Note: the PDK is modified. The flow below ran on ASAP7 with modified .lib files, in which the cells' delays, pin capacitances and power were randomly rescaled. The results are therefore not those of the original ASAP7. The other PDK files (.lef, .gds, wire RC) are unchanged.

## src/rtl/arp_reply_queue_pkg.sv

```systemverilog
// ARP reply queue: shared constants, FSM states and frame byte mapper.
// Frame layout offsets are byte indices into the Ethernet frame.
package arp_pkg;

  localparam logic [15:0] ETHERTYPE_ARP = 16'h0806;
  localparam logic [15:0] ARP_HTYPE     = 16'h0001;
  localparam logic [15:0] ARP_PTYPE     = 16'h0800;
  localparam logic [15:0] ARP_OP_REPLY  = 16'h0002;
  localparam logic [7:0]  ARP_HLEN      = 8'h06;
  localparam logic [7:0]  ARP_PLEN      = 8'h04;

  localparam int REQ_BYTES    = 10;
  localparam int ARP_BODY_END = 42;

  localparam int OFF_DST_MAC = 0;
  localparam int OFF_SRC_MAC = 6;
  localparam int OFF_ETYPE   = 12;
  localparam int OFF_SHA     = 22;
  localparam int OFF_SPA     = 28;
  localparam int OFF_THA     = 32;
  localparam int OFF_TPA     = 38;

  typedef enum logic [1:0] {
    ST_IDLE,
    ST_SEND,
    ST_ABORT
  } arp_state_e;

  // rec = {requester MAC, requester IP}; returns 0 past the ARP body
  function automatic logic [7:0] frame_byte(
    input logic [7:0]  idx,
    input logic [79:0] rec,
    input logic [47:0] lmac,
    input logic [31:0] lip
  );
    logic [79:0] hdr;
    logic [7:0]  b;
    int i;
    int k;
    hdr = {ETHERTYPE_ARP, ARP_HTYPE, ARP_PTYPE,
           ARP_HLEN, ARP_PLEN, ARP_OP_REPLY};
    i = int'(idx);
    b = 8'h00;
    if (i < OFF_SRC_MAC) begin
      k = i - OFF_DST_MAC;
      b = rec[8*(9-k) +: 8];
    end else if (i < OFF_ETYPE) begin
      k = i - OFF_SRC_MAC;
      b = lmac[8*(5-k) +: 8];
    end else if (i < OFF_SHA) begin
      k = i - OFF_ETYPE;
      b = hdr[8*(9-k) +: 8];
    end else if (i < OFF_SPA) begin
      k = i - OFF_SHA;
      b = lmac[8*(5-k) +: 8];
    end else if (i < OFF_THA) begin
      k = i - OFF_SPA;
      b = lip[8*(3-k) +: 8];
    end else if (i < OFF_TPA) begin
      k = i - OFF_THA;
      b = rec[8*(9-k) +: 8];
    end else if (i < ARP_BODY_END) begin
      k = i - OFF_TPA;
      b = rec[8*(3-k) +: 8];
    end
    return b;
  endfunction

endpackage

```

## src/rtl/arp_reply_queue_fifo.sv

```systemverilog
// Pending ARP request record FIFO.
// Push while full is accepted when a pop happens in the same cycle.
module arp_req_fifo
  import arp_pkg::*;
#(
  parameter int DEPTH = 4,
  parameter int W     = 80
) (
  input  logic                   clk,
  input  logic                   rst,
  input  logic                   push,
  input  logic                   pop,
  input  logic [W-1:0]           wdata,
  output logic [W-1:0]           rdata,
  output logic                   full,
  output logic                   empty,
  output logic [$clog2(DEPTH):0] level
);

  localparam int AW = $clog2(DEPTH);

  logic [W-1:0]  mem [DEPTH];
  logic [AW-1:0] wr_ptr;
  logic [AW-1:0] rd_ptr;
  logic [AW:0]   cnt;
  logic          do_push;
  logic          do_pop;

  assign empty   = (cnt == '0);
  assign full    = (cnt == (AW+1)'(DEPTH));
  assign level   = cnt;
  assign rdata   = mem[rd_ptr];
  assign do_pop  = pop && !empty;
  assign do_push = push && (!full || do_pop);

  // record storage, no reset needed
  always_ff @(posedge clk) begin
    if (do_push) mem[wr_ptr] <= wdata;
  end

  // pointers and occupancy
  always_ff @(posedge clk or posedge rst) begin
    if (rst) begin
      wr_ptr <= '0;
      rd_ptr <= '0;
      cnt    <= '0;
    end else begin
      if (do_push) wr_ptr <= wr_ptr + AW'(1);
      if (do_pop)  rd_ptr <= rd_ptr + AW'(1);
      case ({do_push, do_pop})
        2'b10:   cnt <= cnt + (AW+1)'(1);
        2'b01:   cnt <= cnt - (AW+1)'(1);
        default: cnt <= cnt;
      endcase
    end
  end

endmodule

```

## src/rtl/arp_reply_queue.sv

```systemverilog
// Queued ARP reply frame generator for the Ethernet TX path.
// Optional ARP_DROP_COUNT_EN enables the saturating drop counter.
module arp_reply_queue
  import arp_pkg::*;
#(
  parameter int          DEPTH   = 4,
  parameter int          MIN_LEN = 60,
  parameter logic [31:0] IP      = 32'hC0A80702,
  parameter logic [47:0] MAC     = 48'h125555000130
) (
  input  logic        clk,
  input  logic        rst,
  input  logic [10:0] arp_bus,
  input  logic [8:0]  address_set,
  output logic        arp_reply_req,
  input  logic        strobe,
  output logic [7:0]  data_out,
  output logic        busy,
  output logic [7:0]  drop_cnt
);

  localparam int LW = $clog2(DEPTH) + 1;

  logic [79:0] stage_rec, stage_nxt, head;
  logic [3:0]  stage_cnt, cnt_nxt;
  logic        mal, mal_nxt;
  logic        commit, pop, full, empty, req_nxt;
  logic [LW-1:0] level;
  logic [47:0] loc_mac, snap_mac;
  logic [31:0] loc_ip, snap_ip;
  logic [79:0] snap_rec;
  logic [3:0]  cfg_ptr;
  arp_state_e  state, state_nxt;
  logic        strobe_q, rise, idx_v;
  logic [7:0]  n, idx, byte_sel;

  // staging view including a byte written this cycle
  always_comb begin
    stage_nxt = stage_rec;
    cnt_nxt   = stage_cnt;
    mal_nxt   = mal;
    if (arp_bus[8]) begin
      if (stage_cnt < 4'(REQ_BYTES)) begin
        stage_nxt[8*(9-int'(stage_cnt)) +: 8] = arp_bus[7:0];
        cnt_nxt = stage_cnt + 4'd1;
      end else begin
        mal_nxt = 1'b1;
      end
    end
  end

  assign commit = arp_bus[9] && arp_bus[10] && !mal_nxt &&
                  (cnt_nxt == 4'(REQ_BYTES)) && (!full || pop);

  // staging register, cleared by every end-of-request strobe
  always_ff @(posedge clk or posedge rst) begin
    if (rst) begin
      stage_rec <= '0;
      stage_cnt <= '0;
      mal       <= 1'b0;
    end else begin
      stage_rec <= stage_nxt;
      stage_cnt <= arp_bus[9] ? 4'd0 : cnt_nxt;
      mal       <= arp_bus[9] ? 1'b0 : mal_nxt;
    end
  end

  arp_req_fifo #(.DEPTH(DEPTH), .W(80)) u_fifo (
    .clk   (clk),
    .rst   (rst),
    .push  (commit),
    .pop   (pop),
    .wdata (stage_nxt),
    .rdata (head),
    .full  (full),
    .empty (empty),
    .level (level)
  );

  assign req_nxt = commit || (pop ? (level != LW'(1)) : !empty);

  // runtime rewrite of local MAC/IP, one byte per write
  always_ff @(posedge clk or posedge rst) begin
    if (rst) begin
      loc_mac <= MAC;
      loc_ip  <= IP;
      cfg_ptr <= '0;
    end else if (address_set[8]) begin
      if (cfg_ptr < 4'd6)
        loc_mac[8*(5-int'(cfg_ptr)) +: 8] <= address_set[7:0];
      else
        loc_ip[8*(9-int'(cfg_ptr)) +: 8] <= address_set[7:0];
      cfg_ptr <= (cfg_ptr == 4'd9) ? 4'd0 : cfg_ptr + 4'd1;
    end
  end

  assign rise = strobe && !strobe_q;
  assign busy = (state != ST_IDLE);

  // frame FSM next state and pop decision
  always_comb begin
    state_nxt = state;
    pop       = 1'b0;
    unique case (state)
      ST_IDLE: begin
        if (rise && !empty) state_nxt = ST_SEND;
      end
      ST_SEND: begin
        if (!strobe) begin
          if (n >= 8'(ARP_BODY_END)) begin
            state_nxt = ST_IDLE;
            pop       = 1'b1;
          end else begin
            state_nxt = ST_ABORT;
          end
        end
      end
      ST_ABORT: state_nxt = ST_IDLE;
      default:  state_nxt = ST_IDLE;
    endcase
  end

  assign byte_sel = (int'(idx) >= MIN_LEN) ? 8'h00 :
                    frame_byte(idx, snap_rec, snap_mac, snap_ip);

  // state, byte counter, snapshot and two-stage output pipeline
  always_ff @(posedge clk or posedge rst) begin
    if (rst) begin
      state         <= ST_IDLE;
      strobe_q      <= 1'b0;
      n             <= '0;
      idx           <= '0;
      idx_v         <= 1'b0;
      data_out      <= '0;
      snap_rec      <= '0;
      snap_mac      <= '0;
      snap_ip       <= '0;
      arp_reply_req <= 1'b0;
    end else begin
      state         <= state_nxt;
      strobe_q      <= strobe;
      arp_reply_req <= req_nxt;
      data_out      <= idx_v ? byte_sel : 8'h00;
      idx_v         <= 1'b0;
      if (state == ST_IDLE && state_nxt == ST_SEND) begin
        snap_rec <= head;
        snap_mac <= loc_mac;
        snap_ip  <= loc_ip;
        idx      <= 8'd0;
        idx_v    <= 1'b1;
        n        <= 8'd1;
      end else if (state == ST_SEND && strobe) begin
        idx   <= n;
        idx_v <= 1'b1;
        if (n != 8'hFF) n <= n + 8'd1;
      end
    end
  end

`ifdef ARP_DROP_COUNT_EN
  logic       drop;
  logic [7:0] drops;

  assign drop     = arp_bus[9] && !commit;
  assign drop_cnt = drops;

  // saturating count of discarded requests
  always_ff @(posedge clk or posedge rst) begin
    if (rst)
      drops <= '0;
    else if (drop && drops != 8'hFF)
      drops <= drops + 8'd1;
  end
`else
  assign drop_cnt = 8'h00;
`endif

endmodule

```

## config.mk

```make
export PLATFORM = asap7
export DESIGN_NAME = arp_reply_queue
export DESIGN_NICKNAME = d
export VERILOG_FILES = /design/src/rtl/arp_reply_queue_pkg.sv /design/src/rtl/arp_reply_queue_fifo.sv /design/src/rtl/arp_reply_queue.sv
export SDC_FILE = /design/constraint.sdc
export NUM_CORES = 1
export LEC_CHECK = 0
export BUFFER_PORTS_ARGS = -buffer_cell BUFx2_ASAP7_75t_R
export CORE_ASPECT_RATIO = 0.5
export CORE_UTILIZATION = 60
export CORNER = WC
export DETAILED_ROUTE_END_ITERATION = 8
export GPL_TIMING_DRIVEN = 1
export PLACE_DENSITY_LB_ADDON = 0.2
export SYNTH_ARGS = -nofsm -noshare
export SYNTH_HDL_FRONTEND = slang
export SYNTH_HIERARCHICAL = 1
export SYNTH_MINIMUM_KEEP_SIZE = 0
export SYNTH_SLANG_ARGS = --single-unit
export WC_NLDM_LIB_FILES = /design/modified/asap7sc7p5t_AO_RVT_SS_nldm_211120.lib /design/modified/asap7sc7p5t_INVBUF_RVT_SS_nldm_220122.lib /design/modified/asap7sc7p5t_OA_RVT_SS_nldm_211120.lib /design/modified/asap7sc7p5t_SIMPLE_RVT_SS_nldm_211120.lib /design/modified/asap7sc7p5t_SEQ_RVT_SS_nldm_220123.lib
```

## constraint.sdc

```tcl
# times in ps, capacitances in fF
create_clock -name clk -period 2540 [get_ports clk]
set_clock_uncertainty 5 [all_clocks]
set_input_delay 254 -clock clk [delete_from_list [all_inputs] [get_ports clk]]
set_output_delay 254 -clock clk [all_outputs]
set_load 2 [all_outputs]
```

## asap7_excerpts/config.mk

```make
# Some lines of asap7/config.mk
# A value set with ?= is a default, which the design's own settings replace.
export DONT_USE_CELLS          = *x1p*_ASAP7* *xp*_ASAP7*
export DONT_USE_CELLS          += SDF* ICG*
export PLACE_DENSITY ?= 0.60
export MIN_ROUTING_LAYER       ?= M2
export MIN_CLK_ROUTING_LAYER   ?= M4
export MAX_ROUTING_LAYER       ?= M7
```

## asap7_excerpts/tech.lef

```lef
# Some lines of asap7/lef/asap7_tech_1x_201209.lef
LAYER M1
  TYPE ROUTING ;
  DIRECTION VERTICAL ;
  PITCH 0.036 ;
  WIDTH 0.018 ;
END M1
LAYER M2
  TYPE ROUTING ;
  DIRECTION HORIZONTAL ;
  WIDTH 0.018 ;
  PITCH 0.045 0.036 ;
END M2
LAYER M3
  TYPE ROUTING ;
  DIRECTION VERTICAL ;
  PITCH 0.036 ;
  WIDTH 0.018 ;
END M3
LAYER M4
  TYPE ROUTING ;
  DIRECTION HORIZONTAL ;
  PITCH 0.048 ;
  WIDTH 0.024 ;
END M4
LAYER M5
  TYPE ROUTING ;
  DIRECTION VERTICAL ;
  PITCH 0.048 ;
  WIDTH 0.024 ;
END M5
LAYER M6
  TYPE ROUTING ;
  DIRECTION HORIZONTAL ;
  PITCH 0.064 ;
  WIDTH 0.032 ;
END M6
LAYER M7
  TYPE ROUTING ;
  DIRECTION VERTICAL ;
  PITCH 0.064 ;
  WIDTH 0.032 ;
  TYPE ROUTING ;
  DIRECTION VERTICAL ;
END M7
# Some lines of asap7/lef/asap7sc7p5t_28_R_1x_220121a.lef
SITE asap7sc7p5t
  CLASS CORE ;
  SIZE 0.054 BY 0.270 ;
END asap7sc7p5t
```

## asap7_excerpts/setRC.tcl

```tcl
# Some lines of asap7/setRC.tcl
# kohm/um and fF/um, for estimates until the routed wires are extracted.
set_layer_rc -layer M2 -resistance 4.62311E-02 -capacitance 1.84542E-01
set_layer_rc -layer M3 -resistance 3.63251E-02 -capacitance 1.53955E-01
set_layer_rc -layer M4 -resistance 2.03083E-02 -capacitance 1.89434E-01
set_layer_rc -layer M5 -resistance 1.93005E-02 -capacitance 1.71593E-01
set_layer_rc -layer M6 -resistance 1.18619E-02 -capacitance 1.76146E-01
set_layer_rc -layer M7 -resistance 1.25311E-02 -capacitance 1.47030E-01
set_wire_rc -signal -resistance 3.23151E-02 -capacitance 1.73323E-01
set_wire_rc -clock -resistance 5.13971E-02 -capacitance 1.44549E-01
```

## asap7_excerpts/modified/cells.lib

```liberty
/* Modified .lib (not the original ASAP7 values) */
/* Excerpt of the modified library that the flow read. Cells: for some kinds of gate, the type with
   the most total area after synthesis of run 1. It also covers part of the worst setup path after
   layout of run 1. Some of that path's arcs have their delay table, with only the index points near
   the path's slews and loads. Where several tables fit an arc's edges, the slowest sets its delay;
   tables that set no delay on this path are left out. The other tables are samples, cut to their
   first index points. All files have the units and conditions of the first. Other cells, attributes
   and tables are omitted. */
/* /design/modified/asap7sc7p5t_AO_RVT_SS_nldm_211120.lib (modified) */
library (asap7sc7p5t_AO_RVT_SS_nldm_211120) {
  delay_model : table_lookup;
  capacitive_load_unit (1,ff);
  leakage_power_unit : "1pW";
  time_unit : "1ps";
  voltage_unit : "1V";
  nom_voltage : 0.63;
  lu_table_template (delay_template_7x7_x1) {
    variable_1 : input_net_transition;
    variable_2 : total_output_net_capacitance;
  }
  power_lut_template (power_template_7x7_x1) {
    variable_1 : input_transition_time;
    variable_2 : total_output_net_capacitance;
  }
  cell (AO21x1_ASAP7_75t_R) {
    area : 0.08748;
    leakage_power () {
      value : 1547.7;
    }
    pin (Y) {
      direction : output;
      function : "(A1 * A2) + (B)";
      max_capacitance : 46.08;
      timing () {
        related_pin : "B";
        timing_sense : positive_unate;
        timing_type : combinational;
        when : "(!A1 * A2)";
        cell_rise (delay_template_7x7_x1) {
          index_1 ("160, 320");
          index_2 ("0.72, 1.44, 2.88");
          values ( \
            "35.6422, 39.4303, 46.3278", \
            "46.0922, 50.312, 57.3981" \
          );
        }
      }
      internal_power () {
        related_pin : "B";
        when : "(!A1 * !A2)";
        rise_power (power_template_7x7_x1) {
          index_1 ("5, 10, 20");
          index_2 ("0.72, 1.44, 2.88");
          values ( \
            "0.0949525, 0.0980674, 0.100448", \
            "0.0922021, 0.0954375, 0.0980429", \
            "0.087145, 0.0900077, 0.0932492" \
          );
        }
      }
    }
    pin (A1) {
      direction : input;
      capacitance : 0.591682;
      rise_capacitance : 0.591682;
      fall_capacitance : 0.583119;
    }
    pin (A2) {
      direction : input;
      capacitance : 0.60749;
      rise_capacitance : 0.607216;
      fall_capacitance : 0.60749;
    }
    pin (B) {
      direction : input;
      capacitance : 0.608512;
      rise_capacitance : 0.604142;
      fall_capacitance : 0.608512;
    }
  }
}
/* /design/modified/asap7sc7p5t_INVBUF_RVT_SS_nldm_220122.lib (modified) */
library (asap7sc7p5t_INVBUF_RVT_SS_nldm_211120) {
  lu_table_template (delay_template_7x7_x1) {
    variable_1 : input_net_transition;
    variable_2 : total_output_net_capacitance;
  }
  cell (BUFx2_ASAP7_75t_R) {
    area : 0.0729;
    leakage_power () {
      value : 2036.77;
    }
    pin (Y) {
      direction : output;
      function : "A";
      max_capacitance : 92.16;
      timing () {
        related_pin : "A";
        timing_sense : positive_unate;
        timing_type : combinational;
        cell_rise (delay_template_7x7_x1) {
          index_1 ("80, 160, 320");
          index_2 ("23.04, 46.08");
          values ( \
            "111.88, 182.004", \
            "125.702, 195.694", \
            "144.737, 215.071" \
          );
        }
      }
    }
    pin (A) {
      direction : input;
      capacitance : 0.734425;
      rise_capacitance : 0.734425;
      fall_capacitance : 0.734244;
    }
  }
  cell (BUFx5_ASAP7_75t_R) {
    area : 0.11664;
    pin (Y) {
      direction : output;
      function : "A";
      max_capacitance : 184.32;
      timing () {
        related_pin : "A";
        timing_sense : positive_unate;
        timing_type : combinational;
        cell_rise (delay_template_7x7_x1) {
          index_1 ("160, 320");
          index_2 ("46.08, 92.16");
          values ( \
            "123.321, 179.901", \
            "146.793, 203.167" \
          );
        }
      }
    }
    pin (A) {
      direction : input;
      capacitance : 0.851895;
      rise_capacitance : 0.851832;
      fall_capacitance : 0.851895;
    }
  }
  cell (INVx1_ASAP7_75t_R) {
    area : 0.04374;
    leakage_power () {
      value : 537.44;
    }
    pin (Y) {
      direction : output;
      function : "!A";
      max_capacitance : 46.08;
      timing () {
        related_pin : "A";
        timing_sense : negative_unate;
        timing_type : combinational;
        cell_rise (delay_template_7x7_x1) {
          index_1 ("5, 10");
          index_2 ("0.72, 1.44");
          values ( \
            "8.94243, 13.161", \
            "10.535, 14.7826" \
          );
        }
      }
    }
    pin (A) {
      direction : input;
      capacitance : 0.879724;
      rise_capacitance : 0.879724;
      fall_capacitance : 0.87873;
    }
  }
}
/* /design/modified/asap7sc7p5t_OA_RVT_SS_nldm_211120.lib (modified) */
library (asap7sc7p5t_OA_RVT_SS_nldm_211120) {
  lu_table_template (delay_template_7x7_x1) {
    variable_1 : input_net_transition;
    variable_2 : total_output_net_capacitance;
  }
  cell (OA21x2_ASAP7_75t_R) {
    area : 0.10206;
    leakage_power () {
      value : 1971.59;
    }
    pin (Y) {
      direction : output;
      function : "(A1 * B) + (A2 * B)";
      max_capacitance : 92.16;
      timing () {
        related_pin : "B";
        timing_sense : positive_unate;
        timing_type : combinational;
        when : "(A1 * !A2)";
        cell_rise (delay_template_7x7_x1) {
          index_1 ("40, 80");
          index_2 ("5.76, 11.52");
          values ( \
            "49.3768, 66.055", \
            "56.9533, 73.6902" \
          );
        }
      }
    }
    pin (A1) {
      direction : input;
      capacitance : 0.615606;
      rise_capacitance : 0.609997;
      fall_capacitance : 0.615606;
    }
    pin (A2) {
      direction : input;
      capacitance : 0.651509;
      rise_capacitance : 0.651509;
      fall_capacitance : 0.650574;
    }
    pin (B) {
      direction : input;
      capacitance : 0.63793;
      rise_capacitance : 0.63793;
      fall_capacitance : 0.630656;
    }
  }
}
/* /design/modified/asap7sc7p5t_SIMPLE_RVT_SS_nldm_211120.lib (modified) */
library (asap7sc7p5t_SIMPLE_RVT_SS_nldm_211120) {
  lu_table_template (delay_template_7x7_x1) {
    variable_1 : input_net_transition;
    variable_2 : total_output_net_capacitance;
  }
  power_lut_template (power_template_7x7_x1) {
    variable_1 : input_transition_time;
    variable_2 : total_output_net_capacitance;
  }
  cell (AND2x2_ASAP7_75t_R) {
    area : 0.08748;
    leakage_power () {
      value : 2032.61;
    }
    pin (Y) {
      direction : output;
      function : "(A * B)";
      max_capacitance : 92.16;
      timing () {
        related_pin : "B";
        timing_sense : positive_unate;
        timing_type : combinational;
        cell_rise (delay_template_7x7_x1) {
          index_1 ("40, 80");
          index_2 ("1.44, 2.88");
          values ( \
            "41.5038, 47.4858", \
            "51.2707, 57.4293" \
          );
        }
      }
    }
    pin (A) {
      direction : input;
      capacitance : 0.662294;
      rise_capacitance : 0.662294;
      fall_capacitance : 0.646988;
    }
    pin (B) {
      direction : input;
      capacitance : 0.725774;
      rise_capacitance : 0.725034;
      fall_capacitance : 0.725774;
    }
  }
  cell (NAND2x1_ASAP7_75t_R) {
    area : 0.08748;
    leakage_power () {
      value : 1009.7;
    }
    pin (Y) {
      direction : output;
      function : "(!A) + (!B)";
      max_capacitance : 46.08;
      timing () {
        related_pin : "A";
        timing_sense : negative_unate;
        timing_type : combinational;
        cell_rise (delay_template_7x7_x1) {
          index_1 ("5, 10, 20");
          index_2 ("0.72, 1.44");
          values ( \
            "13.1337, 17.2982", \
            "14.5763, 18.7766", \
            "17.6803, 21.8551" \
          );
        }
      }
    }
    pin (A) {
      direction : input;
      capacitance : 0.952646;
      rise_capacitance : 0.952646;
      fall_capacitance : 0.919193;
    }
    pin (B) {
      direction : input;
      capacitance : 0.952177;
      rise_capacitance : 0.952083;
      fall_capacitance : 0.952177;
    }
  }
  cell (NOR2x1_ASAP7_75t_R) {
    area : 0.08748;
    leakage_power () {
      value : 1082.02;
    }
    pin (Y) {
      direction : output;
      function : "(!A * !B)";
      max_capacitance : 46.08;
      timing () {
        related_pin : "B";
        timing_sense : negative_unate;
        timing_type : combinational;
        cell_fall (delay_template_7x7_x1) {
          index_1 ("80, 160, 320");
          index_2 ("0.72, 1.44");
          values ( \
            "17.5732, 22.189", \
            "24.2164, 30.5125", \
            "33.8596, 42.4022" \
          );
        }
      }
      internal_power () {
        related_pin : "B";
        rise_power (power_template_7x7_x1) {
          index_1 ("5, 10, 20");
          index_2 ("0.72, 1.44");
          values ( \
            "0.196969, 0.199836", \
            "0.191688, 0.195127", \
            "0.187428, 0.190225" \
          );
        }
      }
    }
    pin (A) {
      direction : input;
      capacitance : 0.987215;
      rise_capacitance : 0.958747;
      fall_capacitance : 0.987215;
    }
    pin (B) {
      direction : input;
      capacitance : 1.00344;
      rise_capacitance : 1.00344;
      fall_capacitance : 1.00163;
    }
  }
  cell (OR2x2_ASAP7_75t_R) {
    area : 0.08748;
    leakage_power () {
      value : 1387.4;
    }
    pin (Y) {
      direction : output;
      function : "(A) + (B)";
      max_capacitance : 92.16;
      timing () {
        related_pin : "A";
        timing_sense : positive_unate;
        timing_type : combinational;
        cell_rise (delay_template_7x7_x1) {
          index_1 ("5, 10, 20");
          index_2 ("1.44, 2.88");
          values ( \
            "24.9144, 29.9822", \
            "26.7129, 31.7759", \
            "30.1207, 35.1707" \
          );
        }
      }
    }
    pin (A) {
      direction : input;
      capacitance : 0.473034;
      rise_capacitance : 0.464643;
      fall_capacitance : 0.473034;
    }
    pin (B) {
      direction : input;
      capacitance : 0.486821;
      rise_capacitance : 0.486821;
      fall_capacitance : 0.485815;
    }
  }
  cell (TIEHIx1_ASAP7_75t_R) {
    area : 0.04374;
    leakage_power () {
      value : 0.778679;
    }
    pin (H) {
      direction : output;
      function : "1";
    }
  }
  cell (XNOR2x2_ASAP7_75t_R) {
    area : 0.16038;
    leakage_power () {
      value : 3771.95;
    }
    pin (Y) {
      direction : output;
      function : "(A * B) + (!A * !B)";
      max_capacitance : 92.16;
      timing () {
        related_pin : "A";
        timing_sense : positive_unate;
        timing_type : combinational;
        when : "B";
        cell_rise (delay_template_7x7_x1) {
          index_1 ("5, 10, 20");
          index_2 ("1.44, 2.88, 5.76");
          values ( \
            "26.4252, 31.302, 39.7283", \
            "27.5219, 32.4004, 40.8275", \
            "29.6833, 34.5529, 42.9826" \
          );
        }
      }
    }
    pin (A) {
      direction : input;
      capacitance : 1.06459;
      rise_capacitance : 1.06362;
      fall_capacitance : 1.06459;
    }
    pin (B) {
      direction : input;
      capacitance : 1.01337;
      rise_capacitance : 1.01337;
      fall_capacitance : 0.912905;
    }
  }
}
/* /design/modified/asap7sc7p5t_SEQ_RVT_SS_nldm_220123.lib (modified) */
library (asap7sc7p5t_SEQ_RVT_SS_nldm_220123) {
  lu_table_template (delay_template_7x7) {
    variable_1 : input_net_transition;
    variable_2 : total_output_net_capacitance;
  }
  power_lut_template (passive_power_template_7x1) {
    variable_1 : input_transition_time;
  }
  cell (DFFASRHQNx1_ASAP7_75t_R) {
    area : 0.37908;
    leakage_power () {
      value : 3804.17;
    }
    pin (QN) {
      direction : output;
      function : "IQN";
      max_capacitance : 46.08;
      timing () {
        related_pin : "CLK";
        timing_sense : non_unate;
        timing_type : rising_edge;
        cell_rise (delay_template_7x7) {
          index_1 ("10, 20, 40");
          index_2 ("11.52, 23.04");
          values ( \
            "107.191, 156.938", \
            "109.686, 159.434", \
            "114.369, 164.174" \
          );
        }
      }
    }
    pin (CLK) {
      direction : input;
      capacitance : 0.48606;
      rise_capacitance : 0.48606;
      fall_capacitance : 0.485404;
      internal_power () {
        when : "(!D * !RESETN * !SETN * !QN)";
        rise_power (passive_power_template_7x1) {
          index_1 ("5, 10, 20");
          values ( \
            "0.263212, 0.261263, 0.258175" \
          );
        }
      }
    }
    pin (D) {
      direction : input;
      capacitance : 0.591148;
      rise_capacitance : 0.591148;
      fall_capacitance : 0.584296;
    }
    pin (RESETN) {
      direction : input;
      capacitance : 0.788508;
      rise_capacitance : 0.788508;
      fall_capacitance : 0.785194;
    }
    pin (SETN) {
      direction : input;
      capacitance : 1.14958;
      rise_capacitance : 1.14958;
      fall_capacitance : 1.14901;
    }
    ff (IQN,IQNN) {
      clear : "!SETN";
      clocked_on : "CLK";
      next_state : "!D";
      preset : "!RESETN";
    }
  }
}
```

Results with the modified .lib:
; ---- Cells and area after synthesis of run 1, for the excerpt's cell types
[synth_cells_by_type]
columns = cell, n, area_um2
row1 = DFFASRHQNx1, 364, 137.985
row2 = AO21x1, 603, 52.750
row3 = NOR2x1, 426, 37.266
row4 = NAND2x1, 285, 24.932
row5 = OA21x2, 175, 17.860
row6 = BUFx2, 197, 14.361
row7 = INVx1, 245, 10.716
row8 = AND2x2, 98, 8.573
row9 = OR2x2, 35, 3.062
row10 = XNOR2x2, 12, 1.925
row11 = BUFx5, 1, 0.117
row12 = TIEHIx1, 2, 0.087
row13 = types not in the excerpt (34), 844, 153.936
row14 = total, 3287, 463.571

; ---- Cell delays on the worst setup path of the routed design of run 1
; With extracted wires. A load is pins plus wire; the timer also models wire resistance, so a delay can differ from the table's value at that load.
[layout_launch]
kind = flip-flop to flip-flop
launch_clock_arrival_ps = 154.3
[layout_path_arcs]
columns = cell, arc, edge_in_out, input_wire_delay_ps, input_transition_ps, output_load_fF, cell_delay_ps
row1 = DFFASRHQNx1, CLK to QN, rise to rise, 0.0, 32.1, 18.85, 141.5
row2 = AO21x1, B to Y, rise to rise, 1.8, 199.5, 2.27, 46.1
row3 = OA21x2, A2 to Y, rise to rise, 0.1, 29.7, 2.32, 36.0
row4 = AND3x1, C to Y, rise to rise, 0.1, 22.4, 0.96, 42.2
row5 = AND5x1, E to Y, rise to rise, 0.1, 25.3, 2.38, 77.8
row6 = OA21x2, B to Y, rise to rise, 0.5, 52.7, 8.32, 59.0
row7 = AND2x2, B to Y, rise to rise, 0.5, 61.2, 1.15, 45.4
row8 = OA211x2, B to Y, rise to rise, 0.1, 18.7, 23.21, 100.5
row9 = BUFx2, A to Y, rise to rise, 4.0, 162.2, 23.08, 124.4
row10 = BUFx5, A to Y, rise to rise, 1.5, 170.5, 80.13, 148.0
row11 = NOR2x1, B to Y, rise to fall, 43.7, 281.3, 0.85, 33.0
row12 = AO21x1, B to Y, fall to fall, 0.1, 35.9, 0.84, 28.3
[layout_capture]
t_arrival_ps = 1089.2
required_ps = 2682.1
slack_ps = 1593.0

Results with the modified .lib:
==> results.txt, run 1 <==
- Of the total synthesized cell area, the portion taken by AND, OR, NAND and NOR gates is 0.185.
* M3 WL post-DR: 4.59 mm
- Clock tree synthesis selected as its root buffer the cell BUFx8_ASAP7_75t_R.
- Most frequent cells in the layout: 603 x AO21x1_ASAP7_75t_R, 426 x NOR2x1_ASAP7_75t_R, 364 x DFFASRHQNx1_ASAP7_75t_R, 364 x TIEHIx1_ASAP7_75t_R, 320 x DFFHQNx1_ASAP7_75t_R
- Buffers inserted during clock tree synthesis total 26.
- For this design the total switching power over the nets is 0.324 mW.
- Dividing the detail-routed wire length by the instance count gives 2.56 µm.
- The total area inside the core boundary comes to 763 µm².
- Summed over all failing endpoints, the final setup total negative slack is 0 ps.
- For the worst-skew pair, the clock arrives at the later sink with an insertion delay of roughly 160 ps.
- Of the total power, the clock network draws 0.161.
- Count of maximum capacitance violations: 0
- The tightest hold path in the finished design has a slack of 50.2 ps.
* Setup WS post-layout: between 1500 and 2000 ps
* Diodes inserted: 0
- The final-report max-slew violation count was 0.
- LEAKAGE: 4530 nW
* Die X: 41.3 µm
- Hold Buf Count CTS: 0
- Ys flop type: DFFASRHQNx1_ASAP7_75t_R
- After filler insertion, the fill cell instance count of the layout stands at a little under 4,000.
- Data arrives at the worst endpoint at 1089 ps.
- Antenna-violating nets left: 0
* Starting Density: 0.607
- Total of buffers placed on input and output ports: 32
* Fraction of power consumed by combinational cells: 0.376
- The Yosys step of the flow raised 33 warnings.
* Number of violations reported at the end of detailed-routing iteration 0: 916
- The path class of the tightest hold or removal check is reg -> reg.
* Router iterations before antenna repair: 4
- Maximum resistive drop on vdd: 0.000847 V
- After floorplanning, the core was divided into 72 placement rows.
* Nets: 3,537
- For this run, the share of the core covered by cells in the final layout is 0.633.
- Minimum period implied by the final worst setup slack: 947 ps
- In the global route stage, overall resource usage came out at 0.127.
* Last weighted congestion value of the routability-driven placer: around 0.57
- Post-placement worst setup slack: 1478 ps
- Of the total synthesized cell area, the portion taken by XOR and XNOR cells is 0.00522.
- The multi-input combinational cells in the finished layout cover a total of 202 µm².
- Summing over every cut layer, the via total after detailed routing is 29,800.
- The clock passes through at most 3 buffers.
* Max Clock Freq: 1060 MHz
* Post-synthesis area per instance: approximately 0.14 µm²
- After detailed routing, the number of vias per cell comes to 8.03.
- Most common cell after layout, fill and taps aside: AO21x1_ASAP7_75t_R
- Slew margin rel.: 0.00573
- Main combinational cell family by area after synthesis: compound AO/OA/AOI/OAI gates
- The sequential cells in the finished layout cover a total of roughly 230 µm².
- Sequential power share: 0.463
- The die is 21.7 µm tall.
- Of the total power, the share spent switching nets is 0.331.
- HPWL reported at the end of detailed placement: 5.94 mm
- Dividing the final minimum period by the clock period gives 0.373.
- In this run the cell area measured after placement is 472 µm².
* Top routing layer in use: M5
* # Post-CTS Setup Buffers: 0
* Via count of the first global-routing pass: 25,900
* Pin count of the biggest net entering global routing: 126
- M2 layer wirelength in the final routing: 3.67 mm
- Proportion of register bits with asynchronous set or reset after synthesis: 0.532
- After technology mapping, the gate count stands at 3,287.
- Kind of launch point of the worst setup path: flip-flop
- The worst setup path is captured at a flip-flop.
* M4 wire len: 1.12 mm
- Unrepaired setup endpoints after global routing: false
- Compound-cell area share of the yosys netlist: 0.245
- Fraction of final layout cells sized beyond drive strength 1: 0.169
- Required time reported for the critical path endpoint: 2682 ps
* Area added between synthesis and finish: 4.17%
* CTS tree: done
- Clk sink count: 684
* CTS H-tree lvls: 1
* Endpoints failing hold: 0
* GRT Residual Overflow: 0
* Result of the run: complete, no violations
- After clock tree synthesis, the clock-pin slew on the worst setup and hold paths is 33 ps.
- Setup violations remaining at the end of the flow were counted as 0.
- For the pin with the worst max-slew slack, the measured transition is 318 ps.
* Worst setup path category: reg -> reg
- # DRC: 0
* Cts repair resizes: 0
- Cell internal power was estimated by the tool at 0.649 mW.
- Sequential cell area fraction in the yosys report: 0.499
* Die area: 895 µm²
- In this run the worst path has a maximum fanout of 81.
* First-pass GRT wire length: 14.5 mm
* Number of library cell types mapped by synthesis: 46
* Pwr Density: 2020 nW/µm²
- After synthesis the cells add up to about 460 µm².
* Adder and majority cell fraction of the synthesized area: 0
- Wire length reported by the detailed router: ~9.5 mm
* Post-Layout Inst Area: around 480 µm²
- After synthesis the netlist holds a flip-flop and latch count of 684.
* Number of top-level pins: 41
==> cells in the mapped netlist (5+ instances only) <==
cell type | instances | area share
AND3x1_ASAP7_75t_R | 39 | 0.0074
OA21x2_ASAP7_75t_R | 175 | 0.039
OR4x1_ASAP7_75t_R | 11 | 0.0024
AO32x1_ASAP7_75t_R | 15 | 0.0038
XNOR2x2_ASAP7_75t_R | 12 | 0.0042
BUFx4f_ASAP7_75t_R | 6 | 0.0015
INVx1_ASAP7_75t_R | 245 | 0.023
OR3x1_ASAP7_75t_R | 31 | 0.0058
INVx2_ASAP7_75t_R | 5 | 0.00063
DFFASRHQNx1_ASAP7_75t_R | 364 | 0.30
NOR2x1_ASAP7_75t_R | 426 | 0.080
AND2x2_ASAP7_75t_R | 98 | 0.018
AOI22x1_ASAP7_75t_R | 8 | 0.0025
DFFHQNx1_ASAP7_75t_R | 320 | 0.20
AO21x1_ASAP7_75t_R | 603 | 0.11
AND4x1_ASAP7_75t_R | 8 | 0.0018
BUFx3_ASAP7_75t_R | 22 | 0.0042
BUFx6f_ASAP7_75t_R | 16 | 0.0050
AOI21x1_ASAP7_75t_R | 163 | 0.041
OR2x2_ASAP7_75t_R | 35 | 0.0066
BUFx2_ASAP7_75t_R | 197 | 0.031
OAI21x1_ASAP7_75t_R | 32 | 0.0081
AND3x4_ASAP7_75t_R | 5 | 0.0022
NAND2x1_ASAP7_75t_R | 285 | 0.054
OA211x2_ASAP7_75t_R | 127 | 0.032
==> final cells by class <==
type | instances | area share
sequential | 684 | 0.479
tie | 372 | 0.0337
clock inverter | 14 | 0.00275
inverter | 250 | 0.0230
tap | 181 | 0.0109
clock buffer | 34 | 0.0196
timing repair buffer | 72 | 0.0133
multi-input combinational | 2108 | 0.418
==> per-layer routing <==
layer / up-vias / global-route usage
M1: 10900 / -
M2: 16900 / 0.325
M3: 1905 / 0.256
M4: 111 / 0.0259
M5: 0 / 0.0128
M6: 0 / 0
M7: - / 0
==> logic make-up (layout without fill, tap and decap cells) <==
kind of cell	Yosys count	after routing
AND/OR/NAND/NOR	955	955
other	3	372
XOR/XNOR	15	15
buffers and inverters	492	370
flip-flops	684	684
AO/OA/AOI/OAI	1138	1138
==> state kept, by name (all words and copies together) (netlist names) <==
| name | count |
|---|---|
| idx | 8 |
| u_fifo/rd_ptr | 2 |
| snap_rec | 80 |
| snap_mac | 48 |
| strobe_q | 1 |
| loc_ip | 32 |
| stage_rec | 80 |
| snap_ip | 32 |
| u_fifo/mem | 320 |
| n | 8 |
| arp_reply_req | 1 |
| data_out | 8 |
| stage_cnt | 4 |
| u_fifo/level | 3 |
| state | 2 |
| mal | 1 |
| u_fifo/wr_ptr | 2 |
| cfg_ptr | 4 |
| loc_mac | 48 |
==> metrics by stage <==
| stage | total power, mW | instances |
|---|---|---|
| detailed placement | 0.825 | 3667 |
| finish | 0.977 | 3715 |
| global route | 1.00 | 3715 |
| floorplan | 0.786 | 3656 |
| CTS | 0.973 | 3715 |
| global placement | 0.822 | 3667 |
==> path summary, 6_finish.rpt <==
kind                       slack [ps]                           end  cells after the start                    start
setup / recovery                 1593   u_fifo/mem[2][30]$_DFFE_PP_                     11   stage_cnt[3]$_DFF_PP0_
hold / removal                     50       snap_ip[12]$_DFFE_PP0P_                      1  snap_ip[12]$_DFFE_PP0P_
setup reg to reg                 1593   u_fifo/mem[2][30]$_DFFE_PP_                     11   stage_cnt[3]$_DFF_PP0_
hold reg to reg                    50       snap_ip[12]$_DFFE_PP0P_                      1  snap_ip[12]$_DFFE_PP0P_
max in group asynchronous        1965         loc_ip[1]$_DFFE_PP1P_                      4                      rst
min in group asynchronous         131  u_fifo/wr_ptr[1]$_DFFE_PP0P_                      2                      rst
==> critical path, stage by stage, from the launching register on <==
cell and delay [ps]:
DFFASRHQNx1_ASAP7_75t_R 141, AO21x1_ASAP7_75t_R 46, OA21x2_ASAP7_75t_R 36, AND3x1_ASAP7_75t_R 42
AND5x1_ASAP7_75t_R 78, OA21x2_ASAP7_75t_R 59, AND2x2_ASAP7_75t_R 45, OA211x2_ASAP7_75t_R 100
BUFx2_ASAP7_75t_R 124, BUFx5_ASAP7_75t_R 148, NOR2x1_ASAP7_75t_R 33, AO21x1_ASAP7_75t_R 28
==> power by group through the flow <==
stage	Sequential [mW]	Clock, mW	Combinational (mW)
2_1_floorplan	0.458	0	0.328
3_3_place_gp	0.461	0	0.360
3_5_place_dp	0.462	0	0.363
4_1_cts	0.453	0.157	0.364
5_1_grt	0.455	0.164	0.381
6_report	0.452	0.157	0.368
Power figures use the tool's default switching activity.
==> run 2, diff against run 1 <==
Settings changed: CORE_UTILIZATION 60 to 57.
Clock period 2540 ps to 831 ps, I/O delays scaled along.
Results with the modified .lib:
==> run 2 against run 1 <==
Against the previous run: the flow now finishes with violations (max-slew violations); first-iteration DRC count is 16% lower; global-route usage is 0.63 points lower; cell count is 1.0% higher; via count hardly changed; total power grew to 3.0 times the previous value; die area is 4.9% higher; critical endpoint is now u_fifo/mem[3][23]$_DFFE_PP_.
==> results.txt, run 2 (synthesis results as in run 1) <==
- In this run, post-CTS repair resized a total of 0 instances.
* # Post-CTS Setup Buffers: 0
* Hold Buf Count CTS: 37
- After legalization and detailed placement, the total HPWL measured 5.73 mm.
- Worst slew pin tran: 659 ps
- At the end of routability-driven placement, the weighted congestion stood at 0.578.
- Setup repair after global routing left no endpoint under its margin.
- Tracing the worst setup path back leads to its startpoint at stage_cnt[2]$_DFF_PP0_.
* CTS tree: done
- The worst setup path is launched from a flip-flop.
- Measured against its own limit, the worst slew margin works out to -1.06.
- Largest registers in the final layout: u_fifo/mem x320, snap_rec x80, stage_rec x80
- Router iterations before antenna repair: 4
- The startpoint identified for the worst register-to-register timing path is stage_cnt[2]$_DFF_PP0_.
- The internal portion of the total power is just under 2 mW.
- Required time reported for the critical path endpoint: 972 ps
- GRT Residual Overflow: 0
- Of all nets on the critical path, the largest fanout is 114.
- In the finished design, the share of the clock period the worst path needs comes to 0.936.
- Pwr Density: 6110 nW/µm²
* Setup-failing EPs final: 0
- The first routing iteration left 766 violations.
- For this run, global-route usage on M3 was measured as 0.243.
* Path class of the lowest-slack min-delay path: in -> async
* Clock group share of total power: 0.159
- The share of total power dissipated in combinational logic is 0.377.
- After detailed routing, the total wire length is 9.57 mm.
- The floorplan step set the die height to 22.2 µm.
* Global routing M2 resource utilization: 0.315
- The setup check on the worst reg-to-reg path leaves a slack of 53 ps.
* Clock latency on the worst-skew pair: between 150 and 200 ps
- First-pass GRT wire length: 14.5 mm
- After detailed routing, the number of remaining DRC violations is 0.
- Buffers inserted during clock tree synthesis total 26.
- The core region is 805 µm².
- Of the total power, the share spent switching nets is 0.330.
- Via Count: 29,900
- Leaving out fill and tap cells, the most frequent cell in the layout is AO21x1_ASAP7_75t_R.
- No sink is reached through more buffers than the 3 on the longest clock path.
* Area added between synthesis and finish: 4.84%
- In the final layout, the share of cells above drive strength 1 is 0.177.
* Flip-flop count of the largest register after layout: 320
* Worst setup path category: reg -> reg
- Maximum resistive drop on vdd: 0.00270 V
* M4 capacity usage during global routing: 0.0195
- Most frequent cells in the layout: 603 x AO21x1_ASAP7_75t_R, 426 x NOR2x1_ASAP7_75t_R, 364 x DFFASRHQNx1_ASAP7_75t_R, 364 x TIEHIx1_ASAP7_75t_R, 320 x DFFHQNx1_ASAP7_75t_R
* Endpoints failing hold: 0
- GRT Resource Usage Total: 0.120
* Count of maximum capacitance violations: 0
- Antenna-violating nets left: 0
* Switching power: 0.981 mW
- In this run the worst setup path terminates at u_fifo/mem[3][23]$_DFFE_PP_.
- In this run the number of H-tree levels came out at 1.
* R2R depth: 9
- STA puts the critical path data arrival time at 920 ps.
- LEAKAGE: 4600 nW
- The flow ran to the end, but the final reports show violations.
* Number of top-level pins: just over 40
- Sequential power share: 0.465
* Element type at the critical path end: flip-flop
- Via density per instance: ~8
* Via count of the first global-routing pass: 26,200
* Clk sink count: between 600 and 700
- Measured along the x axis, the die boundary spans 42.3 µm.
- Dividing the detail-routed wire length by the instance count gives 2.55 µm.
- Failing checks: max-slew violations
- Die area: approximately 940 µm²
- Pin count of the biggest net entering global routing: 169
* Number of placement rows: 74
* Overall power consumption: 2.97 mW
* Setup tns final: 0 ps
- Buffer cell driving the clock tree root: BUFx8_ASAP7_75t_R
* Minimum period implied by the final worst setup slack: between 700 and 800 ps
- After filler insertion, the fill cell instance count of the layout stands at approximately 4,200.
- Max-slew violations: 243
- M2 is the most crowded layer.
- Terminus of the critical flop-to-flop path: u_fifo/mem[3][23]$_DFFE_PP_
* Total of buffers placed on input and output ports: 32
* Max Clock Freq: between 1000 and 1500 MHz
- Diodes inserted: 0
* Nets: 3,570
- Clock transition at the register clock pins on the worst setup and hold paths after CTS: 33 ps
- Register with the most flip-flops: u_fifo/mem
- Starting Density: 0.576
[run 2: per-layer routing]
layer  up-vias  wire [µm]
M7           -          0
M6           0          0
M5           0        130
M4          96        982
M3        1811       4570
M2       17000       3880
M1       11000          -
[run 2: final cells by class]
type | instances | area (µm²) | share of cell area
Inverter | 250 | 11.2 | 0.0230
Clock buffer | 36 | 9.52 | 0.0196
Multi-Input combinational cell | 2108 | 202 | 0.415
Timing Repair Buffer | 105 | 9.77 | 0.0201
Tie cell | 372 | 16.3 | 0.0335
Tap cell | 186 | 5.42 | 0.0112
Sequential cell | 684 | 231 | 0.476
Clock inverter | 12 | 0.846 | 0.00174
[run 2: worst min path at each step]
stage / startpoint / slack (ps) / cells after the start / end
CTS: arp_bus[7] / 1 / 3 / stage_rec[15]$_DFF_PP0_
global route: arp_bus[7] / 2 / 3 / stage_rec[15]$_DFF_PP0_
finish: rst / 7 / 3 / arp_reply_req$_DFF_PP0_
global placement: snap_mac[17]$_DFFE_PP0P_ / 50 / 1 / snap_mac[17]$_DFFE_PP0P_
floorplan: snap_ip[12]$_DFFE_PP0P_ / 48 / 1 / snap_ip[12]$_DFFE_PP0P_
detailed placement: snap_ip[13]$_DFFE_PP0P_ / 50 / 1 / snap_ip[13]$_DFFE_PP0P_
[run 2: power groups by stage]
| stage | clock network (mW) | registers, mW | logic (mW) |
|---|---|---|---|
| 6_report | 0.471 | 1.38 | 1.12 |
| 5_1_grt | 0.493 | 1.39 | 1.16 |
| 4_1_cts | 0.473 | 1.38 | 1.11 |
| 3_5_place_dp | 0 | 1.41 | 1.10 |
| 3_3_place_gp | 0 | 1.41 | 1.10 |
| 2_1_floorplan | 0 | 1.38 | 0.998 |
[run 2: worst max-delay path, cell delays in order (launching register included)]
cell	delay [ps]
DFFASRHQNx1_ASAP7_75t_R	110
AO21x1_ASAP7_75t_R	43
OA21x2_ASAP7_75t_R	36
AND3x1_ASAP7_75t_R	42
AND5x1_ASAP7_75t_R	78
OA21x2_ASAP7_75t_R	59
OA211x2_ASAP7_75t_R	50
BUFx10_ASAP7_75t_R	48
NOR2x1_ASAP7_75t_R	55
AO21x1_ASAP7_75t_R	31
[run 2: per-stage QoR]
stage	hold slack [ps]	worst slack [ps]	instance area, µm²	instances	utilization
floorplan	48.1	56.3	480	3656	-
global placement	50.3	178	473	3668	0.588
detailed placement	50.1	166	473	3668	0.588
CTS	1.15	147	486	3753	0.604
global route	2.16	107	486	3753	0.604
finish	6.54	52.9	486	3753	0.604
==> run 3, diff against run 2 <==
Settings changed: PLACE_DENSITY set to 0.78, PLACE_DENSITY_LB_ADDON 0.2 to unset.
Results with the modified .lib:
==> run 3 against run 2 <==
Against the previous run: the run still ends with max-slew violations unresolved; hold slack better by 1.4 ps; clock power increased by 2%; die area unchanged; critical path type unchanged; highest routed layer is now M6.
==> results.txt, run 3 (synthesis results as in run 1) <==
- GRT Resource Usage Total: 0.120
* Most common cell after layout, fill and taps aside: AO21x1_ASAP7_75t_R
- Clock latency on the worst-skew pair, taken at its later pin, is 162 ps.
- Internal power component: 2.00 mW
- Die area: 938 µm²
* Sequential power share: 0.464
- # Post-CTS Setup Buffers: 0
* Via count of the first global-routing pass: 26,400
- Largest registers in the final layout: u_fifo/mem x320, snap_rec x80, stage_rec x80
- In this run the remaining antenna-violating nets after routing total 0.
* Number of placement rows: 74
- Routed length per placed instance: around 2.5 µm
- Endpoints failing hold: 0
- TritonCTS built the clock tree.
- Result of the run: finished, violations left
- For the final routed database, the setup TNS stands at 0 ps.
- Via density per instance: 8.00
- Nets: between 3,000 and 4,000
* Required time reported for the critical path endpoint: roughly 970 ps
- Post-placement worst setup slack: 153 ps
- More flip-flops sit in one register than any other, and that register is u_fifo/mem.
- Switching power: 0.983 mW
* Top routing layer in use: M6
- Diodes inserted: 0
- Pin count of the biggest net entering global routing: 159
- Cts repair resizes: 0
- Most frequent cells in the layout: 603 x AO21x1_ASAP7_75t_R, 426 x NOR2x1_ASAP7_75t_R, 364 x DFFASRHQNx1_ASAP7_75t_R, 364 x TIEHIx1_ASAP7_75t_R, 320 x DFFHQNx1_ASAP7_75t_R
* Worst slew pin tran: ~530 ps
* Sequential standard cell area: approximately 230 µm²
- Kind of launch point of the worst setup path: flip-flop
- Max-slew violations: 138
- Counting along the longest clock path gives a buffer depth of 3.
- Cell area reported after detailed placement: 474 µm²
- After global routing the overflow that remains totals 0.
- Area of the core: 805 µm²
- Via Count: 30,100
- Area occupied by multi-input gates: approximately 200 µm²
- Detailed placement ended at an HPWL of 5.75 mm.
* Number of violations reported at the end of detailed-routing iteration 0: 825
* Number of top-level pins: 41
- Of all nets on the critical path, the largest fanout is 100.
* Pwr Density: ~6000 nW/µm²
* CTS H-tree lvls: 1
* Hold Buf Count CTS: 40
* Worst Hold Margin: 7.92 ps
- Setup-failing EPs final: 0
- Failing checks: max-slew violations
* Post-Layout Inst Area: 488 µm²
- In the final layout, the share of cells above drive strength 1 is 0.179.
- Wire length reported by the detailed router: between 9 and 10 mm
* Unrepaired setup endpoints after global routing: false
- Count of maximum capacitance violations: 0
- Router iterations before antenna repair: 4
- Die X: 42.3 µm
- Of the total power, combinational logic draws 0.376.
- Overall power consumption: 2.98 mW
- Number of buffers added by the clock tree synthesis step: 26
- After filler insertion, the fill cell instance count of the layout stands at 4,001.
- M4 wire len: 1.10 mm
- In this run the tightest slew margin relative to its limit is -0.646.
* Max Clock Freq: ~1400 MHz
- Worst setup path category: reg -> reg
- Clock-pin slew was measured on the worst setup and hold paths at 33 ps.
- Starting Density: 0.576
* Flip-flop count of the largest register after layout: 320
- Clock group share of total power: 0.161
- Ratio of final minimum period to clock period: 0.857
- The tree built by TritonCTS fans out to roughly 700 sinks.
* Die outline height: 22.2 µm
- Path class of the lowest-slack min-delay path: in -> reg
- Data on the critical path arrives at its endpoint at 851 ps.
- Total of buffers placed on input and output ports: 32
- Element type at the critical path end: flip-flop
- Across the VDD grid, the largest voltage drop is 0.00252 V.
* First-pass GRT wire length: around 14 mm
- Routability-driven placement finished with a final weighted congestion of 0.572.
- Sw Share: 0.329
* M2 layer wirelength in the final routing: 3.60 mm
- Setup WS post-layout: 119 ps
* M3 WL post-DR: 4.64 mm
* Minimum period implied by the final worst setup slack: 712 ps
* LEAKAGE: 4680 nW
- # DRC: 0
* Buffer cell driving the clock tree root: BUFx8_ASAP7_75t_R
* Area added between synthesis and finish: 5.35%
==> run 3: layer usage <==
layer	vias up	track usage
M1	11000	-
M2	17000	0.301
M3	1949	0.248
M4	116	0.0218
M5	3	0.0124
M6	0	0
M7	-	0
==> run 3: cell type report <==
class | count | share of cell area
Clock buffer | 36 | 0.0198
Clock inverter | 12 | 0.00239
Inverter | 250 | 0.0229
Multi-Input combinational cell | 2108 | 0.413
Sequential cell | 684 | 0.474
Tap cell | 186 | 0.0111
Tie cell | 372 | 0.0333
Timing Repair Buffer | 113 | 0.0239
==> run 3: power groups by stage <==
stage / clock, mW / sequential [mW] / combinational (mW)
after floorplan: 0 / 1.38 / 0.998
after global placement: 0 / 1.41 / 1.08
after detailed placement: 0 / 1.41 / 1.09
after CTS: 0.479 / 1.38 / 1.10
after global routing: 0.500 / 1.39 / 1.16
final: 0.479 / 1.38 / 1.12
==> run 3: stage by stage <==
step	utilization	instances
after detailed placement	0.589	3671
final	0.607	3761
after global routing	0.607	3761
after CTS	0.606	3759
after global placement	0.589	3671
after floorplan	-	3656
==> run 3: final timing paths <==
kind | from | endpoint | slack [ps] | depth (start not counted)
min in group asynchronous | rst | snap_rec[51]$_DFFE_PP0P_ | 21 | 4
min reg2reg | snap_ip[12]$_DFFE_PP0P_ | snap_ip[12]$_DFFE_PP0P_ | 50 | 1
max in group asynchronous | rst | loc_ip[21]$_DFFE_PP1P_ | 563 | 5
max reg2reg | stage_cnt[2]$_DFF_PP0_ | u_fifo/mem[2][41]$_DFFE_PP_ | 119 | 10
min | arp_bus[7] | stage_rec[79]$_DFF_PP0_ | 8 | 3
max | stage_cnt[2]$_DFF_PP0_ | u_fifo/mem[2][41]$_DFFE_PP_ | 119 | 10
==> run 3: worst max-delay path, cell delays in order, from the launching register on <==
cell and delay [ps]:
DFFASRHQNx1_ASAP7_75t_R 108, AO21x1_ASAP7_75t_R 43, OA21x2_ASAP7_75t_R 36, AND3x1_ASAP7_75t_R 44, AND5x1_ASAP7_75t_R 72, OA21x2_ASAP7_75t_R 56, AND2x2_ASAP7_75t_R 45, OA211x2_ASAP7_75t_R 85
BUFx24_ASAP7_75t_R 70, NOR2x1_ASAP7_75t_R 28, AO21x1_ASAP7_75t_R 27
